[config.mk]
export PLATFORM = asap7
export DESIGN_NAME = mult_div_unit
export DESIGN_NICKNAME = d
export VERILOG_FILES = /design/src/rtl/mult_div_unit.sv
export SDC_FILE = /design/constraint.sdc
export NUM_CORES = 1
export LEC_CHECK = 0
export BUFFER_PORTS_ARGS = -buffer_cell BUFx2_ASAP7_75t_R
export CAP_MARGIN = 5
export CORE_MARGIN = 1.2
export CORE_UTILIZATION = 53
export CORNER = BC
export CTS_BUF_LIST = BUFx4_ASAP7_75t_R BUFx8_ASAP7_75t_R BUFx16f_ASAP7_75t_R
export CTS_CLUSTER_DIAMETER = 20
export DETAILED_ROUTE_END_ITERATION = 10
export PLACE_DENSITY = 0.76
export SETUP_SLACK_MARGIN = 2.0
export SYNTH_ARGS = -nofsm -noshare
export SYNTH_HDL_FRONTEND = slang
export SYNTH_SLANG_ARGS = --single-unit
[constraint.sdc]
# times in ps, capacitances in fF
create_clock -name clk -period 460 [get_ports clk]
set_input_delay 69 -clock clk [delete_from_list [all_inputs] [get_ports clk]]
set_output_delay 69 -clock clk [all_outputs]
set_load 0.5 [all_outputs]
[src/rtl/mult_div_unit.sv]
// Iterative multiply/divide unit: shift-add multiply and restoring divide over N cycles,
// followed by a sign-fix cycle that writes the architectural HI/LO registers.
module mult_div_unit #(
    parameter int N = 32
) (
    input  logic         clk,
    input  logic         reset,
    input  logic         start,
    input  logic [1:0]   op,
    input  logic [N-1:0] srcA,
    input  logic [N-1:0] srcB,
    input  logic         hi_we,
    input  logic         lo_we,
    input  logic [N-1:0] wdata,
    output logic         busy,
    output logic         done,
    output logic [N-1:0] hi,
    output logic [N-1:0] lo,
    output logic [1:0]   dbg_state
);
    localparam int CW = (N > 1) ? $clog2(N) : 1;

    // Handshake: start is accepted only on an edge where busy=0; done pulses for one
    // cycle with busy=0 and hi/lo already holding the new result.
    typedef enum logic [1:0] {
        S_IDLE = 2'd0,
        S_CALC = 2'd1,
        S_FIX  = 2'd2
    } state_t;

    state_t         state, state_nxt;
    logic [CW-1:0]  cnt;
    logic           div_q;
    logic           neg_q, neg_r, dvz;
    logic [N-1:0]   a_mag, b_mag;
    logic [2*N-1:0] acc;
    logic [N-1:0]   rem;

    logic           sgn_a, sgn_b;
    logic [N-1:0]   mag_a, mag_b;
    logic [N:0]     mul_sum;
    logic [N:0]     div_shift, div_diff;
    logic           div_ge;
    logic [2*N-1:0] prod;
    logic [N-1:0]   quot, remv;

    assign busy      = (state != S_IDLE);
    assign dbg_state = state;

    // Operand magnitudes; the most-negative value maps onto 2^(N-1) unsigned.
    always_comb begin
        sgn_a = op[0] & srcA[N-1];
        sgn_b = op[0] & srcB[N-1];
        mag_a = sgn_a ? -srcA : srcA;
        mag_b = sgn_b ? -srcB : srcB;
    end

    always_comb begin
        mul_sum   = {1'b0, acc[2*N-1:N]} + {1'b0, (acc[0] ? a_mag : {N{1'b0}})};
        div_shift = {rem, acc[N-1]};
        div_ge    = (div_shift >= {1'b0, b_mag});
        div_diff  = div_shift - {1'b0, b_mag};
        prod      = neg_q ? -acc : acc;
        quot      = neg_q ? -acc[N-1:0] : acc[N-1:0];
        remv      = neg_r ? -rem : rem;
    end

    always_ff @(posedge clk or posedge reset) begin
        if (reset) state <= S_IDLE;
        else       state <= state_nxt;
    end

    always_comb begin
        state_nxt = state;
        case (state)
            S_IDLE:  if (start) state_nxt = S_CALC;
            S_CALC:  if (cnt == CW'(N - 1)) state_nxt = S_FIX;
            S_FIX:   state_nxt = S_IDLE;
            default: state_nxt = S_IDLE;
        endcase
    end

    always_ff @(posedge clk or posedge reset) begin
        if (reset) begin
            cnt   <= '0;
            div_q <= 1'b0;
            neg_q <= 1'b0;
            neg_r <= 1'b0;
            dvz   <= 1'b0;
            a_mag <= '0;
            b_mag <= '0;
            acc   <= '0;
            rem   <= '0;
            hi    <= '0;
            lo    <= '0;
            done  <= 1'b0;
        end else begin
            done <= (state == S_FIX);
            case (state)
                S_IDLE: begin
                    if (hi_we) hi <= wdata;
                    if (lo_we) lo <= wdata;
                    if (start) begin
                        div_q <= op[1];
                        neg_q <= sgn_a ^ sgn_b;
                        neg_r <= sgn_a;
                        dvz   <= op[1] && (srcB == '0);
                        a_mag <= mag_a;
                        b_mag <= mag_b;
                        cnt   <= '0;
                        rem   <= '0;
                        // Low half carries the multiplier or the dividend to be shifted out.
                        acc   <= {{N{1'b0}}, (op[1] ? mag_a : mag_b)};
                    end
                end
                S_CALC: begin
                    cnt <= (cnt == CW'(N - 1)) ? '0 : cnt + CW'(1);
                    if (div_q) begin
                        acc[N-1:0] <= {acc[N-2:0], div_ge};
                        rem        <= div_ge ? div_diff[N-1:0] : div_shift[N-1:0];
                    end else begin
                        acc <= {mul_sum, acc[N-1:1]};
                    end
                end
                S_FIX: begin
                    if (div_q) begin
                        lo <= dvz ? {N{1'b1}} : quot;
                        hi <= remv;
                    end else begin
                        hi <= prod[2*N-1:N];
                        lo <= prod[N-1:0];
                    end
                end
                default: ;
            endcase
        end
    end
endmodule

==> impl_metrics.yaml, run 1 <==
synth:
  synth_xor_area_share_pct: 13.8
  synth_comb_area_leader: "compound AO/OA/AOI/OAI gates"
  synthAdderAreaFrac_pct: 1.18
  synth.distinct_cells: 40
  seq_area_frac_synth_pct: 27.6
  syn_area_per_cell_um2: 0.127
  yosys.area_share.simple_pct: 22.5
  synth_area_um2: 324
  ys_warn_count: 1
  synthCells: 2546
  ys_ff_latch: 236
  synth_compound_area_share_pct: 27.8
worst_setup_path:
  crit_path_end_kind: "flop"
  endpoint: "acc[52]$_DFFE_PP0P_"
  timing.rr.start: "acc[0]$_DFFE_PP0P_"
  critPathMaxFanout: 38
  r2r-end: "acc[52]$_DFFE_PP0P_"
  crit_start: "acc[0]$_DFFE_PP0P_"
  critPathArrivalTime_ps: 415
  start_kind: "flop"
  reg2reg_slack_ps: 94
  path_class: "reg -> reg"
  ff2ff_path_depth: 10
  cp.required_ps: 509
drt:
  wl_m2_mm: 3.03
  vias: 26507
  via_per_inst: 8.85
  drcViolationCount: 0
  drt_pass1_iterations: 4
  ant_nets: 0
  wl_per_cell_um: 3.03
  drt_iter0_drc: 823
  wl_m3_mm: 4.25
  dr_wl_m4_mm: 1.52
  drt-total-wl_mm: 9.07
sta:
  max_freq_ghz: 2.73
  final_hold_viol_count: 0
  fin_tns_setup_ps: 0
  finalClockSkew_ps: 6.52
  slew_violations: 0
  period_minus_slack_ps: 366
  slew_headroom_pct: 11.7
  rsz0062_at_grt: "no"
  fin_crit_sh_pct: 79.6
  setup_viol: 0
  tightest_slew_ps: 282
grt:
  grt_pass1_vias: 22401
  grt.total_usage_pct: 14.3
  grt_max_degree: 86
  grt_first_pass_wirelength_mm: 13.3
  grt_remaining_overflow: 0
floorplanning:
  dieArea_um2: 736
  ioPinCount: 171
  die_x_um: 27.1
  initial_utilization_pct: 53.4
  core_um2: 606
  dieHeight_um: 27.1
  row_count: 91
cts:
  cts_buffers: 15
  cts_setup_buffers: 0
  cts.sinks: 236
  postCtsHoldBufs: 0
  clock_latency_ps: 67
  cts-root-buf: "BUFx8"
  path_clk_slew_ps: 16
  cts_tree: "built"
  h-tree-depth: 1
  post_cts_resized: 0
  cts_max_path_buffers: 3
final_layout:
  fillCellCount: 3117
  area_growth_pct: 7.01
  stdcell_area_um2: 347
  nets: 2911
  n_antenna_cell: 0
  drive_gt1_share_pct: 37.1
  multi_input_area_um2: 212
  regArea_um2: 89.5
place:
  dp_hpwl_mm: 7.03
  io_buffers: 170
  gp_congestion: 0.637
  place_area_um2: 341
hold_path:
  hp-class: "in -> async"
power_and_ir_drop:
  p_leak_uw: 0.204
  irDropWorstVdd_v: 0.00775
  pwr_density_cell_nw_per_um2: 25200
flow_run:
  maxCapViolCount: 0
run_status:
  outcome: "finished, final reports clean"
-- logic make-up (layout without fill, tap and decap cells) --
family	Yosys count	in the layout
AOI/OAI and AO/OA	802	802
DFF	236	236
other	1	236
xor gates and xnor gates	279	279
buffers and inverters	397	430
and+or+nand+nor	803	803
adders and majority gates	28	28
-- cell usage after synthesis (all sizes together) --
cell type	number	share of area [%]
AO21	251	6.8
DFFASRHQN	236	28
XNOR2	236	12
INV	207	2.8
BUF	190	4.3
OA21	186	5.9
NAND2	161	4.3
AND2	130	3.5
NOR2	113	3.1
OR3	113	3.1
AND3	94	2.5
OR2	82	2.2
OA211	79	2.8
AO32	57	2.1
AND4	49	1.5
OAI21	47	1.7
XOR2	43	2.1
AOI22	39	1.8
AO221	32	1.4
AOI21	30	1.1
OR4	27	0.85
MAJ	26	1.1
AO22	20	0.81
AND5	18	0.65
OAI22	13	0.58
AOI211	8	0.43
AO31	7	0.50
AOI221	7	0.44
NOR3	7	0.35
AO211	6	0.43
OA222	6	0.32
NAND3	5	0.25
OA22	5	0.22
OA31	4	0.27
OR5	4	0.14
OA221	3	0.22
FA	2	0.13
AO222	1	0.054
AO33	1	0.045
TIEHI	1	0.013
-- placed cells by master, fill, tap and decap left out, drive strengths merged, types with 2 or more instances in the layout --
cell	instances
OA31	4
AOI211	8
INV	211
DFFASRHQN	236
OAI22	13
OA211	79
OA222	6
AOI21	30
BUF	219
OR2	82
NAND3	5
OR4	27
AND3	94
NAND2	161
OA22	5
XOR2	43
OAI21	47
TIEHI	236
NOR3	7
OR5	4
NOR2	113
MAJ	26
AO22	20
AO211	6
AO32	57
AND5	18
AO21	251
AO221	32
OR3	113
AND4	49
AOI221	7
AND2	130
FA	2
OA221	3
OA21	186
XNOR2	236
AOI22	39
AO31	7
-- metal layers --
layer | GRT usage, % | vias up | part of all wire, %
M1 | - | 9195 | -
M2 | 34.7 | 14516 | 33
M3 | 28.1 | 2613 | 47
M4 | 4.18 | 181 | 17
M5 | 2.79 | 2 | 3.0
M6 | 0 | 0 | 0.055
M7 | 0 | - | 0
-- how the worst min path moves through the flow --
stage	start	depth (start not counted)	to
after detailed placement	cnt[2]$_DFFE_PP0P_	1	cnt[2]$_DFFE_PP0P_
final	reset	2	rem[3]$_DFFE_PP0P_
after global routing	reset	2	rem[3]$_DFFE_PP0P_
after floorplan	dvz$_DFFE_PP0P_	1	dvz$_DFFE_PP0P_
after global placement	cnt[2]$_DFFE_PP0P_	1	cnt[2]$_DFFE_PP0P_
after CTS	reset	2	rem[3]$_DFFE_PP0P_
-- cell type report --
class                           instances  share of cell area (%)
Multi-Input combinational cell       1912                    61.1
Sequential cell                       236                    25.8
Timing Repair Buffer                  198                    4.33
Tie cell                              236                    2.98
Inverter                              207                    2.63
Clock buffer                           21                    1.54
Tap cell                              182                    1.53
Clock inverter                          4                   0.105
-- metrics by stage --
stage               power (µW)  hold WS (ps)  cells  setup slack [ps]  util [%]
floorplan                 7290          36.6   2781              34.7         -
global placement          7940          42.5   2971              50.4      56.2
detailed placement        8020          43.9   2971              48.4      56.2
CTS                       8640          10.9   2996              97.0      57.2
global route              8950          14.4   2996              87.4      57.2
finish                    8740          9.15   2996              94.0      57.2
-- worst max-delay path, stage by stage (launching register included) --
cell	delay, ps
DFFASRHQNx1	63
BUFx3	44
OA21x2	33
OR4x1	26
AO21x1	24
AO221x1	24
AND3x1	23
OA221x2	36
OA21x2	24
XNOR2x2	22
AO32x1	18
-- registers in the layout, indices dropped and copies added (netlist names) --
signal / cells
neg_r: 1
neg_q: 1
hi: 32
rem: 32
b_mag: 32
dbg_state: 2
div_q: 1
done: 1
cnt: 5
dvz: 1
a_mag: 32
acc: 64
lo: 32
-- power breakdown --
group / leakage (µW) / internal (µW) / switching, µW
registers: 0.0279 / 1370 / 705
logic: 0.170 / 3330 / 2720
clock network: 0.00548 / 327 / 295
total: 0.204 / 5020 / 3720
(Power assumes the default switching activity.)
==> run 2, diff against run 1 <==
--- a/config.mk
+++ b/config.mk
@@ -13,7 +13,7 @@
 export CTS_BUF_LIST = BUFx4_ASAP7_75t_R BUFx8_ASAP7_75t_R BUFx16f_ASAP7_75t_R
 export CTS_CLUSTER_DIAMETER = 20
 export DETAILED_ROUTE_END_ITERATION = 10
-export PLACE_DENSITY = 0.76
+export PLACE_DENSITY = 0.73
 export SETUP_SLACK_MARGIN = 2.0
 export SYNTH_ARGS = -nofsm -noshare
 export SYNTH_HDL_FRONTEND = slang
==> constraint.sdc (replaced) <==
# times in ps, capacitances in fF
create_clock -name clk -period 344 [get_ports clk]
set_input_delay 51.6 -clock clk [delete_from_list [all_inputs] [get_ports clk]]
set_output_delay 51.6 -clock clk [all_outputs]
set_load 0.5 [all_outputs]
==> impl_metrics.yaml, run 2 (synthesis results as in run 1) <==
grt:
  grt_max_degree: 70
  grt_first_pass_wirelength_mm: 13.4
  grt_pass1_vias: 22876
  grt_remaining_overflow: 0
  grt.total_usage_pct: 14.5
cts:
  clock_latency_ps: 69
  cts_buffers: 16
  h-tree-depth: 1
  cts-root-buf: "BUFx8"
  cts_setup_buffers: 0
  cts.sinks: 236
  cts_tree: "built"
  path_clk_slew_ps: 15
  cts_max_path_buffers: 3
drt:
  wl_per_cell_um: 2.96
  drcViolationCount: 0
  ant_nets: 0
  drt-total-wl_mm: 9.21
  via_per_inst: 8.61
  drt_iter0_drc: 768
  drt_pass1_iterations: 4
  vias: 26754
worst_setup_path:
  critPathMaxStageDelay_ps: 54
  critPathArrivalTime_ps: 394
  cp_top_family: "compound AO/OA/AOI/OAI gates"
  endpoint: "acc[54]$_DFFE_PP0P_"
  cp.required_ps: 404
  crit_path_end_kind: "flop"
  reg2reg_slack_ps: 10
  timing.rr.start: "acc[0]$_DFFE_PP0P_"
  ff2ff_path_depth: 11
  cp_num_buf_inv: 2
  critPathMaxFanout: 33
  slowest_stage: "DFFASRHQNx1"
  crit_chain: "BUFx6f -> BUFx6f -> NOR2x1 -> NAND2x1 -> AO21x1 -> AOI22x1 -> OA211x2 -> OR4x1 -> NAND2x1 -> XNOR2x2 -> AO32x1"
  r2r-end: "acc[54]$_DFFE_PP0P_"
  path_class: "reg -> reg"
  crit_start: "acc[0]$_DFFE_PP0P_"
  start_kind: "flop"
  cp_num_cells: 11
sta:
  period_minus_slack_ps: 334
  slew_violations: 0
  finalHoldWorstSlack_ps: 10.4
  setup_viol: 0
  fin_crit_sh_pct: 97.0
  slew_headroom_pct: 50.3
  rsz0062_at_grt: "no"
  tightest_slew_ps: 159
  fin_tns_setup_ps: 0
  max_freq_ghz: 3.00
  finalClockSkew_ps: 7.61
  final_hold_viol_count: 0
final_layout:
  stdcell_area_um2: 357
  area_growth_pct: 10.3
  fillCellCount: 3246
  fin_cells: 3107
  drive_gt1_share_pct: 39.6
  most-common-layout-cells: "251 x AO21x1, 236 x XNOR2x2, 236 x DFFASRHQNx1, 236 x TIEHIx1, 203 x INVx1"
  n_antenna_cell: 0
  mostFrequentLayoutCell: "AO21x1"
  nets: 3021
  largest_register_ffs: 64
  largest-register: "acc"
power_and_ir_drop:
  combPwrFrac_pct: 71.7
  p_seq_share_pct: 21.1
  p_int_uw: 6910
  power.total_uw: 12000
  p_leak_uw: 0.214
  clock_power_share_pct: 7.2
  irDropWorstVdd_v: 0.00846
  swShare_pct: 42.3
  pwr_density_cell_nw_per_um2: 33500
  p_sw_uw: 5070
floorplanning:
  core_um2: 606
  row_count: 91
  ioPinCount: 171
  initial_utilization_pct: 53.4
  die_x_um: 27.1
  dieArea_um2: 736
  dieHeight_um: 27.1
place:
  gp_congestion: 0.655
  io_buffers: 170
  place_inst: 3077
  dp_hpwl_mm: 7.25
  place_area_um2: 351
run_status:
  outcome: "finished, final reports clean"
hold_path:
  hp-class: "in -> reg"
flow_run:
  maxCapViolCount: 0
-- run 2: cell count changes in the layout (fill, tap and decap cells not counted), moves of 2 or more --
cell     before  now
BUFx3        25  123
BUFx6f        3   11
BUFx8         8    5
INVx2         2    5
BUFx16f      12   14
BUFx2       170  172
INVx1       205  203
INVx5         1    3
-- run 2: worst min-delay path by stage --
| stage | cells past startpoint | endpoint | start | slack (ps) |
|---|---|---|---|---|
| global route | 4 | lo[11]$_DFFE_PP0P_ | wdata[11] | 7 |
| global placement | 1 | cnt[2]$_DFFE_PP0P_ | cnt[2]$_DFFE_PP0P_ | 42 |
| finish | 3 | dvz$_DFFE_PP0P_ | srcB[31] | 10 |
| CTS | 3 | lo[15]$_DFFE_PP0P_ | reset | 6 |
| detailed placement | 1 | cnt[2]$_DFFE_PP0P_ | cnt[2]$_DFFE_PP0P_ | 43 |
| floorplan | 1 | dvz$_DFFE_PP0P_ | dvz$_DFFE_PP0P_ | 37 |
-- run 2: power groups by stage --
stage               sequential [µW]  clock [µW]  combinational, µW
floorplan                      2280           0               7540
global placement               2520           0               8390
detailed placement             2540           0               8460
CTS                            2510         871               8480
global route                   2560         906               8830
finish                         2530         868               8580
-- run 2: tightest hold or removal path: cells and delay by family --
| kind | cells | cell delay (ps) |
|---|---|---|
| buf+inv | 1 | 16 |
| simple gates | 1 | 15 |
| compound gates | 1 | 5 |
-- run 2: layout make-up --
class	instances	area, µm²	area share [%]
Tie cell	236	10.3	2.89
Inverter	207	9.16	2.56
Tap cell	182	5.31	1.48
Clock buffer	19	5.37	1.50
Timing Repair Buffer	306	24.9	6.97
Multi-Input combinational cell	1913	212	59.3
Sequential cell	236	89.5	25.0
Clock inverter	8	0.933	0.261
-- run 2: per-stage QoR --
step	utilization (%)	worst slack, ps
2_1_floorplan	-	-22.5
3_3_place_gp	57.9	-6.28
3_5_place_dp	57.9	-7.74
4_1_cts	58.9	7.36
5_1_grt	58.9	4.39
6_report	58.9	10.3
-- run 2: timing repair --
| item | CTS | global route |
|---|---|---|
| resized for setup | 0 | 1 |
| endpoints found under the setup margin | 0 | 5 |
| hold endpoints to repair | 15 | 2 |
| hold buffers | 1 | 1 |
-- run 2: metal layers --
layer | share of wire (%) | global-route usage (%) | vias to the layer above | wire length (µm)
M1 | - | - | 9418 | -
M2 | 34 | 36.3 | 14735 | 3150
M3 | 47 | 28.5 | 2427 | 4300
M4 | 16 | 3.48 | 167 | 1520
M5 | 2.5 | 2.37 | 7 | 228
M6 | 0.098 | 0 | 0 | 9
M7 | 0 | 0 | - | 0
==> run 3, diff against run 2 <==
==> constraint.sdc (replaced) <==
# times in ps, capacitances in fF
create_clock -name clk -period 344 [get_ports clk]
set_input_delay 0 -clock clk [delete_from_list [all_inputs] [get_ports clk]]
set_output_delay 0 -clock clk [all_outputs]
set_load 0.5 [all_outputs]
==> impl_metrics.yaml, run 3 (synthesis results as in run 1) <==
run_status:
  outcome: "finished, final reports clean"
sta:
  fin_tns_setup_ps: 0
  slew_violations: 0
  fin_crit_sh_pct: 99.3
  setup_viol: 0
  rsz0062_at_grt: "yes"
  finalClockSkew_ps: 8.48
  tightest_slew_ps: 226
  max_freq_ghz: 2.93
  period_minus_slack_ps: 341
  slew_headroom_pct: 29.4
  final_hold_viol_count: 0
floorplanning:
  dieArea_um2: 736
  row_count: 91
  initial_utilization_pct: 53.4
  die_x_um: 27.1
  ioPinCount: 171
  dieHeight_um: 27.1
  core_um2: 606
power_and_ir_drop:
  swShare_pct: 42.2
  irDropWorstVdd_v: 0.00847
  p_sw_uw: 5180
  pwr_density_cell_nw_per_um2: 31900
  combPwrFrac_pct: 72.4
  p_int_uw: 7110
  clock_power_share_pct: 6.7
  p_leak_uw: 0.231
  p_seq_share_pct: 21.0
drt:
  drt_pass1_iterations: 4
  drcViolationCount: 0
  ant_nets: 0
  wl_m2_mm: 3.20
  dr_wl_m4_mm: 1.65
  wl_m3_mm: 4.71
  vias: 28880
  drt-total-wl_mm: 9.83
  wl_per_cell_um: 2.82
  drt_iter0_drc: 795
  via_per_inst: 8.29
worst_setup_path:
  crit_path_end_kind: "flop"
  start_kind: "flop"
  cp.required_ps: 396
  path_class: "reg -> reg"
  critPathMaxFanout: 45
  crit_chain: "INVx1 -> NAND2x1 -> NAND2x2 -> BUFx6f -> OA21x2 -> BUFx2"
  ff2ff_path_depth: 6
  slowest_stage: "DFFASRHQNx1"
  critPathArrivalTime_ps: 393
  critPathMaxStageDelay_ps: 62
grt:
  grt.total_usage_pct: 15.5
  grt_remaining_overflow: 0
  grt_max_degree: 73
  grt_pass1_vias: 25211
  grt_first_pass_wirelength_mm: 14.4
final_layout:
  stdcell_area_um2: 385
  drive_gt1_share_pct: 46.4
  mostFrequentLayoutCell: "BUFx2"
  largest_register_ffs: 64
  most-common-layout-cells: "570 x BUFx2, 250 x AO21x1, 236 x XNOR2x2, 236 x DFFASRHQNx1, 236 x TIEHIx1"
  n_antenna_cell: 0
  nets: 3398
  area_growth_pct: 18.7
  fillCellCount: 3060
  largest-register: "acc"
cts:
  h-tree-depth: 1
  cts.sinks: 236
  cts_tree: "built"
  clock_latency_ps: 69
  cts_max_path_buffers: 3
  cts-root-buf: "BUFx8"
  path_clk_slew_ps: 17
  cts_buffers: 15
flow_run:
  maxCapViolCount: 0
place:
  place_area_um2: 349
  gp_congestion: 0.668
  io_buffers: 170
  dp_hpwl_mm: 7.27
hold_path:
  hp-class: "in -> async"
## run 3: changes by cell type in the layout (fill, tap and decap cells not counted), sizes merged
cell	before	now
BUF	325	704
INV	214	212
OA211	80	79
## run 3: what timing repair did
item,4_1_cts,5_1_grt
hold buffers,400,0
hold endpoints to repair,246,0
gates resized for setup,0,4
endpoints found under the setup margin,0,13
setup buffers,0,8
## run 3: cell type report
cell class | instances | area, µm² | area share, %
clock inverters | 6 | 0.802 | 0.208
multi-input cells | 1912 | 212 | 55.1
repair buffers | 685 | 52.8 | 13.7
inverters | 207 | 9.14 | 2.38
flip-flops and latches | 236 | 89.5 | 23.3
well taps | 182 | 5.31 | 1.38
clock buffers | 19 | 5.00 | 1.30
tie cells | 236 | 10.3 | 2.68
## run 3: path summary, 6_finish.rpt
path,startpoint,end,slack (ps)
min in group clk,wdata[7],hi[7]$_DFFE_PP0P_,2
worst min-delay path,reset,lo[12]$_DFFE_PP0P_,1
worst max-delay path,dbg_state[0]$_DFFE_PP0P_,a_mag[4]$_DFFE_PP0P_,3
worst max register to register,dbg_state[0]$_DFFE_PP0P_,a_mag[4]$_DFFE_PP0P_,3
max in group asynchronous,reset,b_mag[25]$_DFFE_PP0P_,242
worst min register to register,cnt[2]$_DFFE_PP0P_,cnt[2]$_DFFE_PP0P_,44
## run 3: power by group through the flow
stage / sequential (µW) / clock (µW) / combinational, µW
after floorplan: 2280 / 0 / 7540
after global placement: 2570 / 0 / 8350
after detailed placement: 2580 / 0 / 8410
after CTS: 2550 / 818 / 8700
after global routing: 2600 / 844 / 9140
final: 2570 / 818 / 8890
## run 3: per-stage QoR
| step | power [µW] | util [%] | worst slack (ps) | instances | hold slack, ps |
|---|---|---|---|---|---|
| 3_5_place_dp | 11000 | 57.5 | 18.0 | 3049 | 18.5 |
| 6_report | 12300 | 63.4 | 2.57 | 3483 | 1.45 |
| 5_1_grt | 12600 | 63.4 | 0.582 | 3483 | 1.36 |
| 2_1_floorplan | 9810 | - | -22.5 | 2781 | 4.88 |
| 4_1_cts | 12100 | 63.3 | 12.8 | 3474 | 0.0964 |
| 3_3_place_gp | 10900 | 57.5 | 15.7 | 3049 | 18.1 |
## run 3: layer usage
layer	part of all wire [%]	up-vias	track usage, %
M1	-	10168	-
M2	33	15814	36.8
M3	48	2705	31.3
M4	17	193	4.66
M5	2.8	0	2.87
M6	0	0	0
M7	0	-	0
## run 3: worst max-delay path: cells and delay by family, from the launching register on
kind            cells  cell delay [ps]
flops               1               62
compound gates      1               29
simple gates        2              112
buf+inv             3               93
